<file path="src/rtl/l1_cache_control.sv">
// Sequencing FSM for a 2-way L1 cache: hit/miss resolution, dirty-victim writeback, allocate from L2.
// Latency: hit answers in the request cycle; clean miss = L2 latency + 1; dirty miss = 2x L2 latency + 1.
// Backpressure: the CPU holds mem_read/mem_write until mem_resp; L2 phases hold until the l2_resp pulse.
//
// Ports:
//   clk, rst_n                         clock, asynchronous active-low reset
//   mem_read, mem_write, index         CPU request (a write wins if both are high)
//   hit, dirty, valid                  per-way status of the indexed set, from the datapath
//   l2_resp                            L2 transaction complete (1-cycle pulse)
//   mem_resp                           CPU request done (1-cycle pulse)
//   l2_read, l2_write, wb_addr_sel     L2 handshake; l2_read doubles as the write-logic fill select
//   load_data, load_tag                per-way array write enables
//   set_dirty, clr_dirty               per-way dirty bit control
//   way_sel                            way routed to the read mux / write logic
//   hit_count, miss_count              saturating performance counters
module l1_cache_control #(
    parameter int SET_BITS = 3,
    parameter int CNT_W    = 16
) (
    input  logic                clk,
    input  logic                rst_n,
    input  logic                mem_read,
    input  logic                mem_write,
    input  logic [SET_BITS-1:0] index,
    input  logic [1:0]          hit,
    input  logic [1:0]          dirty,
    input  logic [1:0]          valid,
    input  logic                l2_resp,
    output logic                mem_resp,
    output logic                l2_read,
    output logic                l2_write,
    output logic                wb_addr_sel,
    output logic [1:0]          load_data,
    output logic [1:0]          load_tag,
    output logic [1:0]          set_dirty,
    output logic [1:0]          clr_dirty,
    output logic                way_sel,
    output logic [CNT_W-1:0]    hit_count,
    output logic [CNT_W-1:0]    miss_count
);

    localparam int NSETS = 1 << SET_BITS;

    typedef enum logic [1:0] {
        CHECK     = 2'd0,
        WRITEBACK = 2'd1,
        ALLOCATE  = 2'd2
    } state_t;

    state_t             state_q, state_d;
    logic [NSETS-1:0]   lru_q, lru_d;
    logic               victim_q, victim_d;
    logic               replay_q, replay_d;
    logic [CNT_W-1:0]   hit_count_q, hit_count_d;
    logic [CNT_W-1:0]   miss_count_q, miss_count_d;

    logic               req;
    logic               hit_way;
    logic               lru_way;
    logic               mem_resp_c, l2_read_c, l2_write_c, wb_addr_sel_c, way_sel_c;
    logic [1:0]         load_data_c, load_tag_c, set_dirty_c, clr_dirty_c;

    always_comb begin
        req           = mem_read | mem_write;
        hit_way       = hit[1];
        lru_way       = lru_q[index];
        state_d       = state_q;
        lru_d         = lru_q;
        victim_d      = victim_q;
        replay_d      = replay_q;
        hit_count_d   = hit_count_q;
        miss_count_d  = miss_count_q;
        mem_resp_c    = 1'b0;
        l2_read_c     = 1'b0;
        l2_write_c    = 1'b0;
        wb_addr_sel_c = 1'b0;
        way_sel_c     = 1'b0;
        load_data_c   = 2'b00;
        load_tag_c    = 2'b00;
        set_dirty_c   = 2'b00;
        clr_dirty_c   = 2'b00;

        case (state_q)
            CHECK: begin
                if (!req) begin
                    // A request dropped mid-miss never replays; forget the flag.
                    replay_d = 1'b0;
                end else if (|hit) begin
                    mem_resp_c = 1'b1;
                    way_sel_c  = hit_way;
                    if (mem_write) begin
                        // l2_read stays low, so the write logic merges CPU bytes.
                        load_data_c[hit_way] = 1'b1;
                        set_dirty_c[hit_way] = 1'b1;
                    end
                    lru_d[index] = ~hit_way;
                    replay_d     = 1'b0;
                    if (!replay_q && hit_count_q != {CNT_W{1'b1}})
                        hit_count_d = hit_count_q + 1'b1;
                end else begin
                    // Victim is frozen here so WB/ALLOCATE see a stable way.
                    victim_d = lru_way;
                    state_d  = (valid[lru_way] && dirty[lru_way]) ? WRITEBACK : ALLOCATE;
                    if (!replay_q && miss_count_q != {CNT_W{1'b1}})
                        miss_count_d = miss_count_q + 1'b1;
                end
            end
            WRITEBACK: begin
                l2_write_c    = 1'b1;
                wb_addr_sel_c = 1'b1;
                way_sel_c     = victim_q;
                if (l2_resp)
                    state_d = ALLOCATE;
            end
            ALLOCATE: begin
                l2_read_c = 1'b1;
                way_sel_c = victim_q;
                if (l2_resp) begin
                    load_data_c[victim_q] = 1'b1;
                    load_tag_c[victim_q]  = 1'b1;
                    clr_dirty_c[victim_q] = 1'b1;
                    replay_d              = 1'b1;
                    state_d               = CHECK;
                end
            end
            default: state_d = CHECK;
        endcase
    end

    always_ff @(posedge clk or negedge rst_n) begin
        if (!rst_n) begin
            state_q      <= CHECK;
            lru_q        <= '0;
            victim_q     <= 1'b0;
            replay_q     <= 1'b0;
            hit_count_q  <= '0;
            miss_count_q <= '0;
        end else begin
            state_q      <= state_d;
            lru_q        <= lru_d;
            victim_q     <= victim_d;
            replay_q     <= replay_d;
            hit_count_q  <= hit_count_d;
            miss_count_q <= miss_count_d;
        end
    end

    // Outputs are forced low while reset is asserted, even with a request held.
    assign mem_resp    = rst_n & mem_resp_c;
    assign l2_read     = rst_n & l2_read_c;
    assign l2_write    = rst_n & l2_write_c;
    assign wb_addr_sel = rst_n & wb_addr_sel_c;
    assign way_sel     = rst_n & way_sel_c;
    assign load_data   = {2{rst_n}} & load_data_c;
    assign load_tag    = {2{rst_n}} & load_tag_c;
    assign set_dirty   = {2{rst_n}} & set_dirty_c;
    assign clr_dirty   = {2{rst_n}} & clr_dirty_c;
    assign hit_count   = hit_count_q;
    assign miss_count  = miss_count_q;

endmodule

</file>
<file path="config.mk">
export PLATFORM = asap7
export DESIGN_NAME = l1_cache_control
export DESIGN_NICKNAME = d
export VERILOG_FILES = /design/src/rtl/l1_cache_control.sv
export SDC_FILE = /design/constraint.sdc
export NUM_CORES = 1
export LEC_CHECK = 0
export BUFFER_PORTS_ARGS = -buffer_cell BUFx4_ASAP7_75t_R
export CAP_MARGIN = 0
export CORE_ASPECT_RATIO = 1.25
export CORE_UTILIZATION = 51
export CORNER = TC
export DETAILED_ROUTE_END_ITERATION = 6
export GPL_TIMING_DRIVEN = 0
export PLACE_DENSITY = 0.82
export SLEW_MARGIN = 40
export SYNTH_ARGS = -nofsm -noshare
export SYNTH_HDL_FRONTEND = slang
export SYNTH_SLANG_ARGS = --single-unit
export TNS_END_PERCENT = 100
</file>
<file path="constraint.sdc">
# times in ps, capacitances in fF
create_clock -name clk -period 420 [get_ports clk]
set_clock_uncertainty 20 [all_clocks]
set_input_delay 126 -clock clk [delete_from_list [all_inputs] [get_ports clk]]
set_output_delay 126 -clock clk [all_outputs]
set_load 1 [all_outputs]
</file>
After elaboration in Yosys (flattened, before gate mapping)

Cells that the tools add are included.

Memory bits (read-only): 0
Latch bits: 0
Flip-flop bits (word level): 44
Output and inout port bits: 45
Memory bits (writable): 0
Logic and storage cells: 89
Bits of input ports: 14
Memories kept: 0

Magnitude comparators: 7
Multiply operators: 0
Add/subtract/negate cells: 2
Muxes and demuxes: 38
Bitwise logic cells: 10
Reduce and logical (&&, ||, !) cells: 17
Equal/unequal tests: 9
Shift operators: 0
Divide/modulo/power cells: 0

Operators with widths:

| kind                                                        | count |
|---|---|
| adder 16 x 1 -> 16 bit (second input constant)              | 2 |
| != test 16 bit (second input constant)                      | 2 |
| 2-to-1 mux 2 bit                                            | 11 |
| 2-to-1 mux 1 bit                                            | 18 |
| AND reduction 4 bit                                         | 3 |
| AND reduction 3 bit                                         | 3 |
| bitwise mux 8 bit                                           | 1 |
| != test 2 bit (second input constant)                       | 4 |
| bitwise AND 2 bit                                           | 3 |
| logical AND 1 bit                                           | 6 |
| less-than comparator 1 x 2 -> 1 bit (second input constant) | 3 |
| case mux 2 bit (3 select lines)                             | 1 |
| bitwise AND 1 bit                                           | 4 |
| less-than comparator 3 x 4 -> 1 bit (second input constant) | 1 |
| case mux 1 bit (2 select lines)                             | 2 |
| case mux 2 bit (2 select lines)                             | 1 |
| OR reduction 2 bit                                          | 2 |
| binary-select mux 1 bit (select 3 bit)                      | 1 |
| demux 1 bit (select 3 bit)                                  | 1 |
| >= comparator 3 x 1 -> 1 bit (second input constant)        | 1 |
| != test 3 bit (second input constant)                       | 1 |
| demux 1 bit (select 1 bit)                                  | 2 |
| == test 2 x 1 -> 1 bit (second input constant)              | 1 |
| == test 2 bit (second input constant)                       | 1 |
| other kinds (6)                                             | 8 |

Logic depth before layout (Yosys ltp)

Gate-level depths: netlist of the first run.

Depth in word-level cells: 9
Depth in mapped cells: 8
Gate-level depth less buffers: 6

Worst setup path before layout of the first run

OpenSTA, ideal clock, no wires.

Path type: input to register
From: in hit[1]
To: reg miss_count_q[10] (netlist: miss_count[10])
Required time: 375.1 ps
Setup time: 24.9 ps
Arrival: 355.4 ps
Stages: 7
Slack: 19.7 ps
Buffers on the path: 1
Cells stage by stage: BUFx2 OR2x2 OR5x1 OR3x1 OR3x1 OR2x2 XNOR2x1

Cells in the longest elaborated chain, start to end: 3

RTL lines:

| what                          | line | RTL |
|---|---|---|
| from (decl)                   | 25   | `input logic [1:0] hit,` |
| OR reduction 2 bit            | 88   | `end else if (\|hit) begin` |
| NOT 1 bit (no line)           | n/a  |  |
| AND reduction 4 bit (no line) | n/a  |  |
| to (signal assigned)          | 144  | `miss_count_q <= miss_count_d;` |
| to (decl)                     | 55   | `logic [CNT_W-1:0] miss_count_q, miss_count_d;` |

No other way between the ends.
A chain may end at the register's enable or synchronous reset.

Worst setup path in the final report of the first run

From: in hit[1]
To: out mem_resp

Cells in the longest elaborated chain, start to end: 5

RTL lines:

| what               | line | RTL |
|---|---|---|
| OR reduction 2 bit | 88   |  |
| 2-to-1 mux 1 bit   | 88   |  |
| 2-to-1 mux 1 bit   | 85   | `if (!req) begin` |
| 2-to-1 mux 1 bit   | 83   | `case (state_q)` |
| bitwise AND 1 bit  | 149  | `assign mem_resp = rst_n & mem_resp_c;` |
| to (decl)          | 29   | `output logic mem_resp,` |

No other way between the ends.

==> flow_summary.yaml, run 1 <==
critical_path:
  worstPathArrival_ps: 273
  r2r_slack_ps: 32
  critical-path-top-delay-family: "simple AND/OR/NAND/NOR gates"
  cp-end-kind: "primary output"
  worst_path_max_delay_cell: "AND3x2"
  crit_fanout: 7
  max_stage_delay_ps: 41
  timing.critical_path.cells: "BUFx2, OR2x2, AND3x2, AND2x2, BUFx4"
  startpoint_type: "primary input"
  required_ps: 274
  critPathBufInv: 2
  path_class: "in -> out"
synthesis:
  synth_seq_area_share_pct: 45.9
  syn-cell-area_um2: 36.4
  yosys.area_share.simple_pct: 26.9
  ys_async_sr_fraction_pct: 100
  netlist_instances: 259
  synth_compound_area_share_pct: 10.8
  ys_types: 35
  synth_adder_area_share_pct: 0
  synthXorXnorAreaFrac_pct: 8.46
  syn_area_per_cell_um2: 0.140
  yosysWarnings: 1
  ys_ff_latch: 44
  synth-main-ff-cell: "DFFASRHQNx1"
  synth_comb_area_leader: "simple AND/OR/NAND/NOR gates"
global_route:
  gr-usage-all-layers_pct: 7.53
  overflow: 0
  use_m2_pct: 14.6
  m4_usage_pct: 2.60
  grt-busiest-layer: "M3"
  grt_max_degree: 51
  grt_pass1_wl_mm: 1.09
  first_global_vias: 2601
  grtUsagem3_pct: 17.0
layout:
  fin_nets: 380
  num_antenna_cells: 0
  final_cell_mix: "55 x BUFx4, 44 x INVx1, 44 x DFFASRHQNx1, 44 x TIEHIx1, 22 x NAND2x1"
  final_common_cell: "BUFx4"
  area_growth_pct: 29.1
  fin_util_pct: 68.1
  layout-drive-gt1-share_pct: 37.6
die:
  initial_core_util_pct: 52.8
  die-area_um2: 109
  pin_count: 59
  coreArea_um2: 68.9
  row_count: 34
  die_y_um: 11.4
  die_w_um: 9.55
route:
  drc: 0
  avgViaCountPerCell: 5.99
  dr_total_vias: 2607
  drt_iter0_drc: 53
  wire_per_inst_um: 1.47
  wl_m4_um: 45
  drt-m2-wl_um: 225
  first_pass_iters: 3
  postRouteWirelength_um: 641
  antenna_left: 0
  m3_length_um: 344
sta:
  hold_ws_ps: 37.2
  rsz0062_at_grt: "true"
  finalSetupViolCount: 0
  timing.final.ws_setup_ps: 1.34
  period_share_pct: 99.7
  fmax_mhz: 2390
  slew_viol_final: 0
  hold_viol: 0
  timing.slew.headroom_pct: 81.0
  worst_pin_slew_ps: 60.9
  min_period_ps: 419
clock_tree:
  cts_root_buf: "BUFx2"
  h-tree-depth: 2
  cts_buffers: 5
  cts.sinks: 44
  clockBufferDepth: 2
  clkTransAtPathRegs_ps: 42
  clk_latency_ps: 55
  cts_hold_buf: 0
  cts_tree: "built"
power:
  power.density_nw_per_um2: 9380
  vdd_drop_max_mv: 2.50
  internal_power_w: 0.000290
  p_sw_share_pct: 34.2
  leakage_nw: 38.5
  power.switching_w: 0.000151
  pwr-share-seq_pct: 42.6
  clkPwrFrac_pct: 14.8
  combPwrFrac_pct: 42.6
placement:
  portBuffers: 56
  place_ws_ps: -39.9
  dpl.hpwl_um: 505
  gp_congestion: 0.553
min_path:
  worstHoldPathType: "in -> async"
run:
  maxCapViolations: 0
outcome:
  status: "finished, final reports clean"
## synth_stat cells (all sizes together) (3+ instances only)
master / instances / area (um^2)
INV: 44 / 1.92
OR3: 16 / 1.44
OAI21: 10 / 1.17
AOI21: 4 / 0.467
AND3: 10 / 0.889
NOR2: 8 / 0.700
AO32: 3 / 0.350
BUF: 10 / 0.904
OR5: 4 / 0.481
AO21: 5 / 0.437
OA21: 11 / 1.12
OR2: 11 / 0.962
AND2: 18 / 1.63
NAND2: 22 / 1.92
OR4: 12 / 1.22
DFFASRHQN: 44 / 16.7
XNOR2: 18 / 2.92
## power groups by stage
stage / Sequential [W] / Clock [W] / Combinational (W)
6_report: 0.000188 / 0.0000652 / 0.000187
4_1_cts: 0.000188 / 0.0000661 / 0.000189
5_1_grt: 0.000191 / 0.0000697 / 0.000197
3_5_place_dp: 0.000193 / 0 / 0.000185
2_1_floorplan: 0.000189 / 0 / 0.000129
3_3_place_gp: 0.000193 / 0 / 0.000182
## stage by stage
stage	instance area [um^2]	total power (W)	setup TNS [ps]	std cells
6_report	46.9	0.000440	0	435
5_1_grt	46.9	0.000457	-9.82	435
4_1_cts	46.9	0.000443	0	435
3_5_place_dp	45.9	0.000378	-220	426
3_3_place_gp	45.9	0.000375	-209	426
2_1_floorplan	38.2	0.000318	0	302
## repair_timing
item	in CTS	in global routing
setup endpoints to repair	10	5
cloned	0	0
setup buffers	1	0
resized for setup	5	1
## sequential cells by signal, indices dropped and copies added (netlist names)
name and flops:
victim_q 1, hit_count 16, miss_count 16, state_q 2
replay_q 1, lru_q 8
## kinds of logic (layout without fill, tap and decap cells)
logic type      Yosys count  in the layout
xor+xnor                 19             19
buf+inv                  54            119
other cells               1             44
flops                    44             44
simple gates            105            105
compound gates           36             36
## area by class of cell
class / instances / area, um^2
buffer: 10 / 0.919
clock buffer: 6 / 0.569
clock inverter: 2 / 0.160
fill: 389 / 22.0
inverter: 44 / 1.92
multi-input combinational: 160 / 16.8
sequential: 44 / 16.7
tap: 68 / 1.98
tie: 44 / 1.92
timing repair buffer: 57 / 5.96
## path summary, 6_finish.rpt
path / cells past startpoint / end / startpoint
hold reg to reg: 1 / lru_q[3] / lru_q[3]
setup / recovery: 5 / mem_resp / hit[1]
min in group clk: 1 / lru_q[3] / lru_q[3]
hold / removal: 1 / miss_count[3] / rst_n
setup reg to reg: 7 / hit_count[7] / hit_count[1]
max in group asynchronous: 1 / hit_count[12] / rst_n
## per-layer routing
layer | part of all wire [%] | vias up
M3 | 54 | 129
M1 | - | 1002
M4 | 7.0 | 40
M5 | 4.1 | 0
M2 | 35 | 1436
M7 | 0 | -
M6 | 0 | 0
## worst reg2reg max path, stage delays in order, from the launching register on
cell         delay (ps)
DFFASRHQNx1          87
OR5x2                67
OR4x1                56
OR3x1                40
OAI21x1              21
BUFx3                33
OR4x1                26
XNOR2x2              23
No activity file was read; power rests on OpenSTA's default activity.
==> inputs of run 2 (changes only) <==
- BUFFER_PORTS_ARGS: -buffer_cell BUFx4_ASAP7_75t_R -> -buffer_cell BUFx2_ASAP7_75t_R
==> run 2 against run 1 <==
  * Sequential power is essentially flat
  * Worst setup slack gained 5.3 ps
  * Non-clock buffer count grew 4
  * Via count shrank 2.3%
  * Total power shrank 0.74%
  * Die area is the same
  * Cell count grew 0.92%
  * Register-to-register slack gained 4 ps
  * Sequential share of layout area grew 0.85 points
  * Utilization shrank 1.6 points
  * Clock power grew 15%
  * Worst hold slack gained 0.51 ps
  * Critical path type is now reg -> out
==> flow_summary.yaml, run 2 (synthesis results as in run 1) <==
outcome:
  status: "finished, final reports clean"
die:
  pin_count: 59
  die_w_um: 9.55
  row_count: 34
  initial_core_util_pct: 52.8
  die_y_um: 11.4
  die-area_um2: 109
  coreArea_um2: 68.9
critical_path:
  path_class: "reg -> out"
  cp-end-kind: "primary output"
  required_ps: 274
  startpoint_type: "flop"
  worstPathArrival_ps: 267
  crit_fanout: 5
sta:
  hold_viol: 0
  finalSetupViolCount: 0
  timing.slew.headroom_pct: 80.8
  period_share_pct: 98.4
  worst_pin_slew_ps: 61.5
  slew_viol_final: 0
  fmax_mhz: 2420
  setup_tns_ps: 0
  min_period_ps: 413
clock_tree:
  cts_buffers: 5
  clockBufferDepth: 2
  clkTransAtPathRegs_ps: 40
  clk_latency_ps: 56
  cts_tree: "built"
  h-tree-depth: 2
  cts.sinks: 44
  cts_hold_buf: 0
  cts_root_buf: "BUFx2"
route:
  drt_iter0_drc: 31
  first_pass_iters: 5
  wire_per_inst_um: 1.42
  dr_total_vias: 2548
  antenna_left: 0
  drc: 0
  postRouteWirelength_um: 623
  avgViaCountPerCell: 5.80
power:
  vdd_drop_max_mv: 2.50
  power.density_nw_per_um2: 9540
  leakage_nw: 35.3
placement:
  portBuffers: 56
  dpl.hpwl_um: 487
  gp_congestion: 0.551
run:
  maxCapViolations: 0
min_path:
  worstHoldPathType: "in -> async"
global_route:
  overflow: 0
  first_global_vias: 2415
  grt_pass1_wl_mm: 1.03
  grt_max_degree: 51
  gr-usage-all-layers_pct: 7.12
layout:
  final_common_cell: "BUFx2"
  fin_nets: 384
  fin_util_pct: 66.5
  num_antenna_cells: 0
  area_growth_pct: 26.1
  final_cell_mix: "65 x BUFx2, 44 x INVx1, 44 x DFFASRHQNx1, 44 x TIEHIx1, 22 x NAND2x1"
  layout-drive-gt1-share_pct: 38.5
run 2: cell type report:
class / count / area (um^2)
well taps: 68 / 1.98
flip-flops and latches: 44 / 16.7
repair buffers: 61 / 4.71
multi-input cells: 160 / 16.8
tie cells: 44 / 1.92
inverters: 44 / 1.92
clock inverters: 1 / 0.102
fillers: 389 / 23.1
plain buffers: 10 / 0.919
clock buffers: 7 / 0.773
run 2: worst max-delay path: stages (launching register included):
cell and delay (ps):
DFFASRHQNx1 81, INVx1 24, AND3x2 35, AND3x1 31
OR2x2 22, BUFx2 18
run 2: power by group:
group          total [W]  internal (W)  switching, W
registers       0.000189      0.000156     0.0000327
clock network  0.0000749     0.0000336     0.0000413
logic           0.000174     0.0000966     0.0000769
total           0.000437      0.000286      0.000151
run 2: routing by layer:
metal | up-vias | wire (um) | global-route usage (%)
M3 | 118 | 332 | 15.1
M6 | 0 | 0 | 0
M4 | 41 | 52 | 2.45
M1 | 1009 | - | -
M2 | 1380 | 210 | 14.4
M5 | 0 | 27 | 2.76
M7 | - | 0 | 0
run 2: through the flow:
step | area (um^2) | std cells | setup WS, ps | total power, W | hold slack, ps
after global routing | 45.8 | 439 | -3.10 | 0.000454 | 34.8
after floorplan | 38.2 | 302 | 19.7 | 0.000318 | 36.1
after detailed placement | 44.3 | 426 | -41.8 | 0.000362 | 41.1
after CTS | 45.3 | 434 | 0.386 | 0.000434 | 38.2
after global placement | 44.3 | 426 | -74.5 | 0.000359 | 40.0
final | 45.8 | 439 | 6.63 | 0.000437 | 37.7
run 2: timing repair:
item,in CTS,in global routing
setup buffers,0,5
resized for setup,5,3
hold endpoints to repair,0,0
endpoints found under the setup margin,10,5
run 2: worst paths after layout:
| kind | from | endpoint | slack [ps] | depth (start not counted) |
|---|---|---|---|---|
| max | state_q[1] | load_data[0] | 7 | 5 |
| max in group asynchronous | rst_n | lru_q[5] | 318 | 1 |
| min | rst_n | miss_count[0] | 38 | 1 |
| max reg2reg | hit_count[1] | hit_count[6] | 36 | 7 |
| min reg2reg | lru_q[3] | lru_q[3] | 38 | 1 |
| min in group clk | lru_q[3] | lru_q[3] | 38 | 1 |
==> inputs of run 3 (changes only) <==
- TNS_END_PERCENT: 100 -> default
- clock period: 420 -> 460 ps (I/O delays scaled with it)
==> run 3 against run 2 <==
  * Utilization down 0.85 points
  * First-iteration DRC count rose by 45%
  * Largest power group unchanged
  * Highest routed layer unchanged
  * Critical path depth unchanged
  * Clock-buffer cell count did not move
  * Cell area is 1.3% lower
  * Register-to-register slack improved by 39 ps
  * Cell count is 1.1% lower
  * Clock power is 8.5% lower
  * Routed wire length shrank 1.1%
  * Sequential share of layout area rose by 0.47 points
==> flow_summary.yaml, run 3 (synthesis results as in run 1) <==
clock_tree:
  cts_tree: "built"
  cts_root_buf: "BUFx2"
  clk_latency_ps: 56
  clkTransAtPathRegs_ps: 40
  clockBufferDepth: 2
  cts.sinks: 44
  cts_buffers: 5
  h-tree-depth: 2
power:
  leakage_nw: 34.2
  power.density_nw_per_um2: 8710
  totalPowerFinal_w: 0.000394
  vdd_drop_max_mv: 2.27
critical_path:
  startpoint_type: "primary input"
  required_ps: 302
  r2r_slack_ps: 75
  worstPathArrival_ps: 292
  path_class: "in -> out"
  cp-end-kind: "primary output"
  worstReg2RegEnd: "hit_count[6]"
  reg2reg_from: "hit_count[1]"
  crit_fanout: 50
  reg2reg_depth: 7
layout:
  final_cell_mix: "66 x BUFx2, 44 x INVx1, 44 x DFFASRHQNx1, 44 x TIEHIx1, 22 x NAND2x1"
  layout-drive-gt1-share_pct: 37.4
  fin_nets: 379
  final_common_cell: "BUFx2"
  num_antenna_cells: 0
  n_fill_cell: 397
  area_growth_pct: 24.5
die:
  die-area_um2: 109
  row_count: 34
  die_w_um: 9.55
  initial_core_util_pct: 52.8
  coreArea_um2: 68.9
  pin_count: 59
  die_y_um: 11.4
sta:
  setup_tns_ps: 0
  min_period_ps: 450
  hold_viol: 0
  timing.slew.headroom_pct: 73.6
  fmax_mhz: 2220
  finalSetupViolCount: 0
  rsz0062_at_grt: "false"
  slew_viol_final: 0
  worst_pin_slew_ps: 84.6
  period_share_pct: 97.8
route:
  dr_total_vias: 2522
  antenna_left: 0
  postRouteWirelength_um: 616
  avgViaCountPerCell: 5.81
  wire_per_inst_um: 1.42
  drt_iter0_drc: 45
  drc: 0
  first_pass_iters: 4
global_route:
  grtUsagem3_pct: 15.3
  grt-busiest-layer: "M3"
  overflow: 0
  grt_pass1_wl_mm: 1.03
  use_m2_pct: 14.3
  grt_max_degree: 51
  gr-usage-all-layers_pct: 7.10
  m4_usage_pct: 2.41
  first_global_vias: 2407
run:
  maxCapViolations: 0
outcome:
  status: "finished, final reports clean"
min_path:
  min-delay-start: "lru_q[3]"
  whs_path_depth: 1
  hold-path-endpoint: "lru_q[3]"
  worstHoldPathType: "reg -> reg"
placement:
  gp_congestion: 0.551
  portBuffers: 56
  dpl.hpwl_um: 487
==> run 3: power by group <==
part / switching (W) / internal, W / total [W] / leakage (nW)
Sequential: 0.0000302 / 0.000142 / 0.000173 / 7.77
Combinational: 0.0000690 / 0.0000839 / 0.000153 / 25.3
Clock: 0.0000378 / 0.0000307 / 0.0000685 / 1.08
Total: 0.000137 / 0.000257 / 0.000394 / 34.2
==> run 3: timing repair <==
action	CTS	global route
setup endpoints to repair	6	0
gates resized for setup	4	0
setup buffers	0	0
hold endpoints to repair	0	0
hold buffers	0	0
==> run 3: layer usage <==
| metal | routed length [um] | vias to the layer above |
|---|---|---|
| M4 | 51 | 41 |
| M6 | 0 | 0 |
| M5 | 26 | 0 |
| M2 | 208 | 1361 |
| M1 | - | 999 |
| M3 | 328 | 121 |
| M7 | 0 | - |
==> run 3: final cells by class <==
type	instances	area (um^2)	share of cell area [%]
multi-input cells	160	16.8	37.1
plain buffers	10	0.904	2.00
well taps	68	1.98	4.38
clock inverters	1	0.102	0.226
clock buffers	7	0.773	1.71
tie cells	44	1.92	4.25
flip-flops and latches	44	16.7	36.9
inverters	44	1.92	4.25
repair buffers	56	4.16	9.18
==> run 3: through the flow <==
stage / instance area (um^2) / setup slack, ps / std cells / utilization [%] / hold slack, ps
after global placement: 44.3 / -58.5 / 426 / 64.3 / 40.0
after CTS: 45.3 / 9.30 / 434 / 65.7 / 38.2
final: 45.3 / 10.0 / 434 / 65.7 / 37.9
after global routing: 45.3 / 0.966 / 434 / 65.7 / 40.4
after floorplan: 38.2 / 47.7 / 302 / - / 36.1
after detailed placement: 44.3 / -25.8 / 426 / 64.3 / 41.1
==> run 3: worst max-delay path, cell delays in order <==
cell and delay (ps):
BUFx6f 35, AND3x1 40, AND3x1 32, OR2x2 22, BUFx2 18
==> run 3: worst max-delay path by stage <==
stage,endpoint,start
final,load_data[0],rst_n
after global routing,load_data[0],rst_n
after CTS,load_data[0],rst_n
after detailed placement,load_data[0],rst_n
after global placement,load_data[0],rst_n
after floorplan,miss_count[10],hit[1]
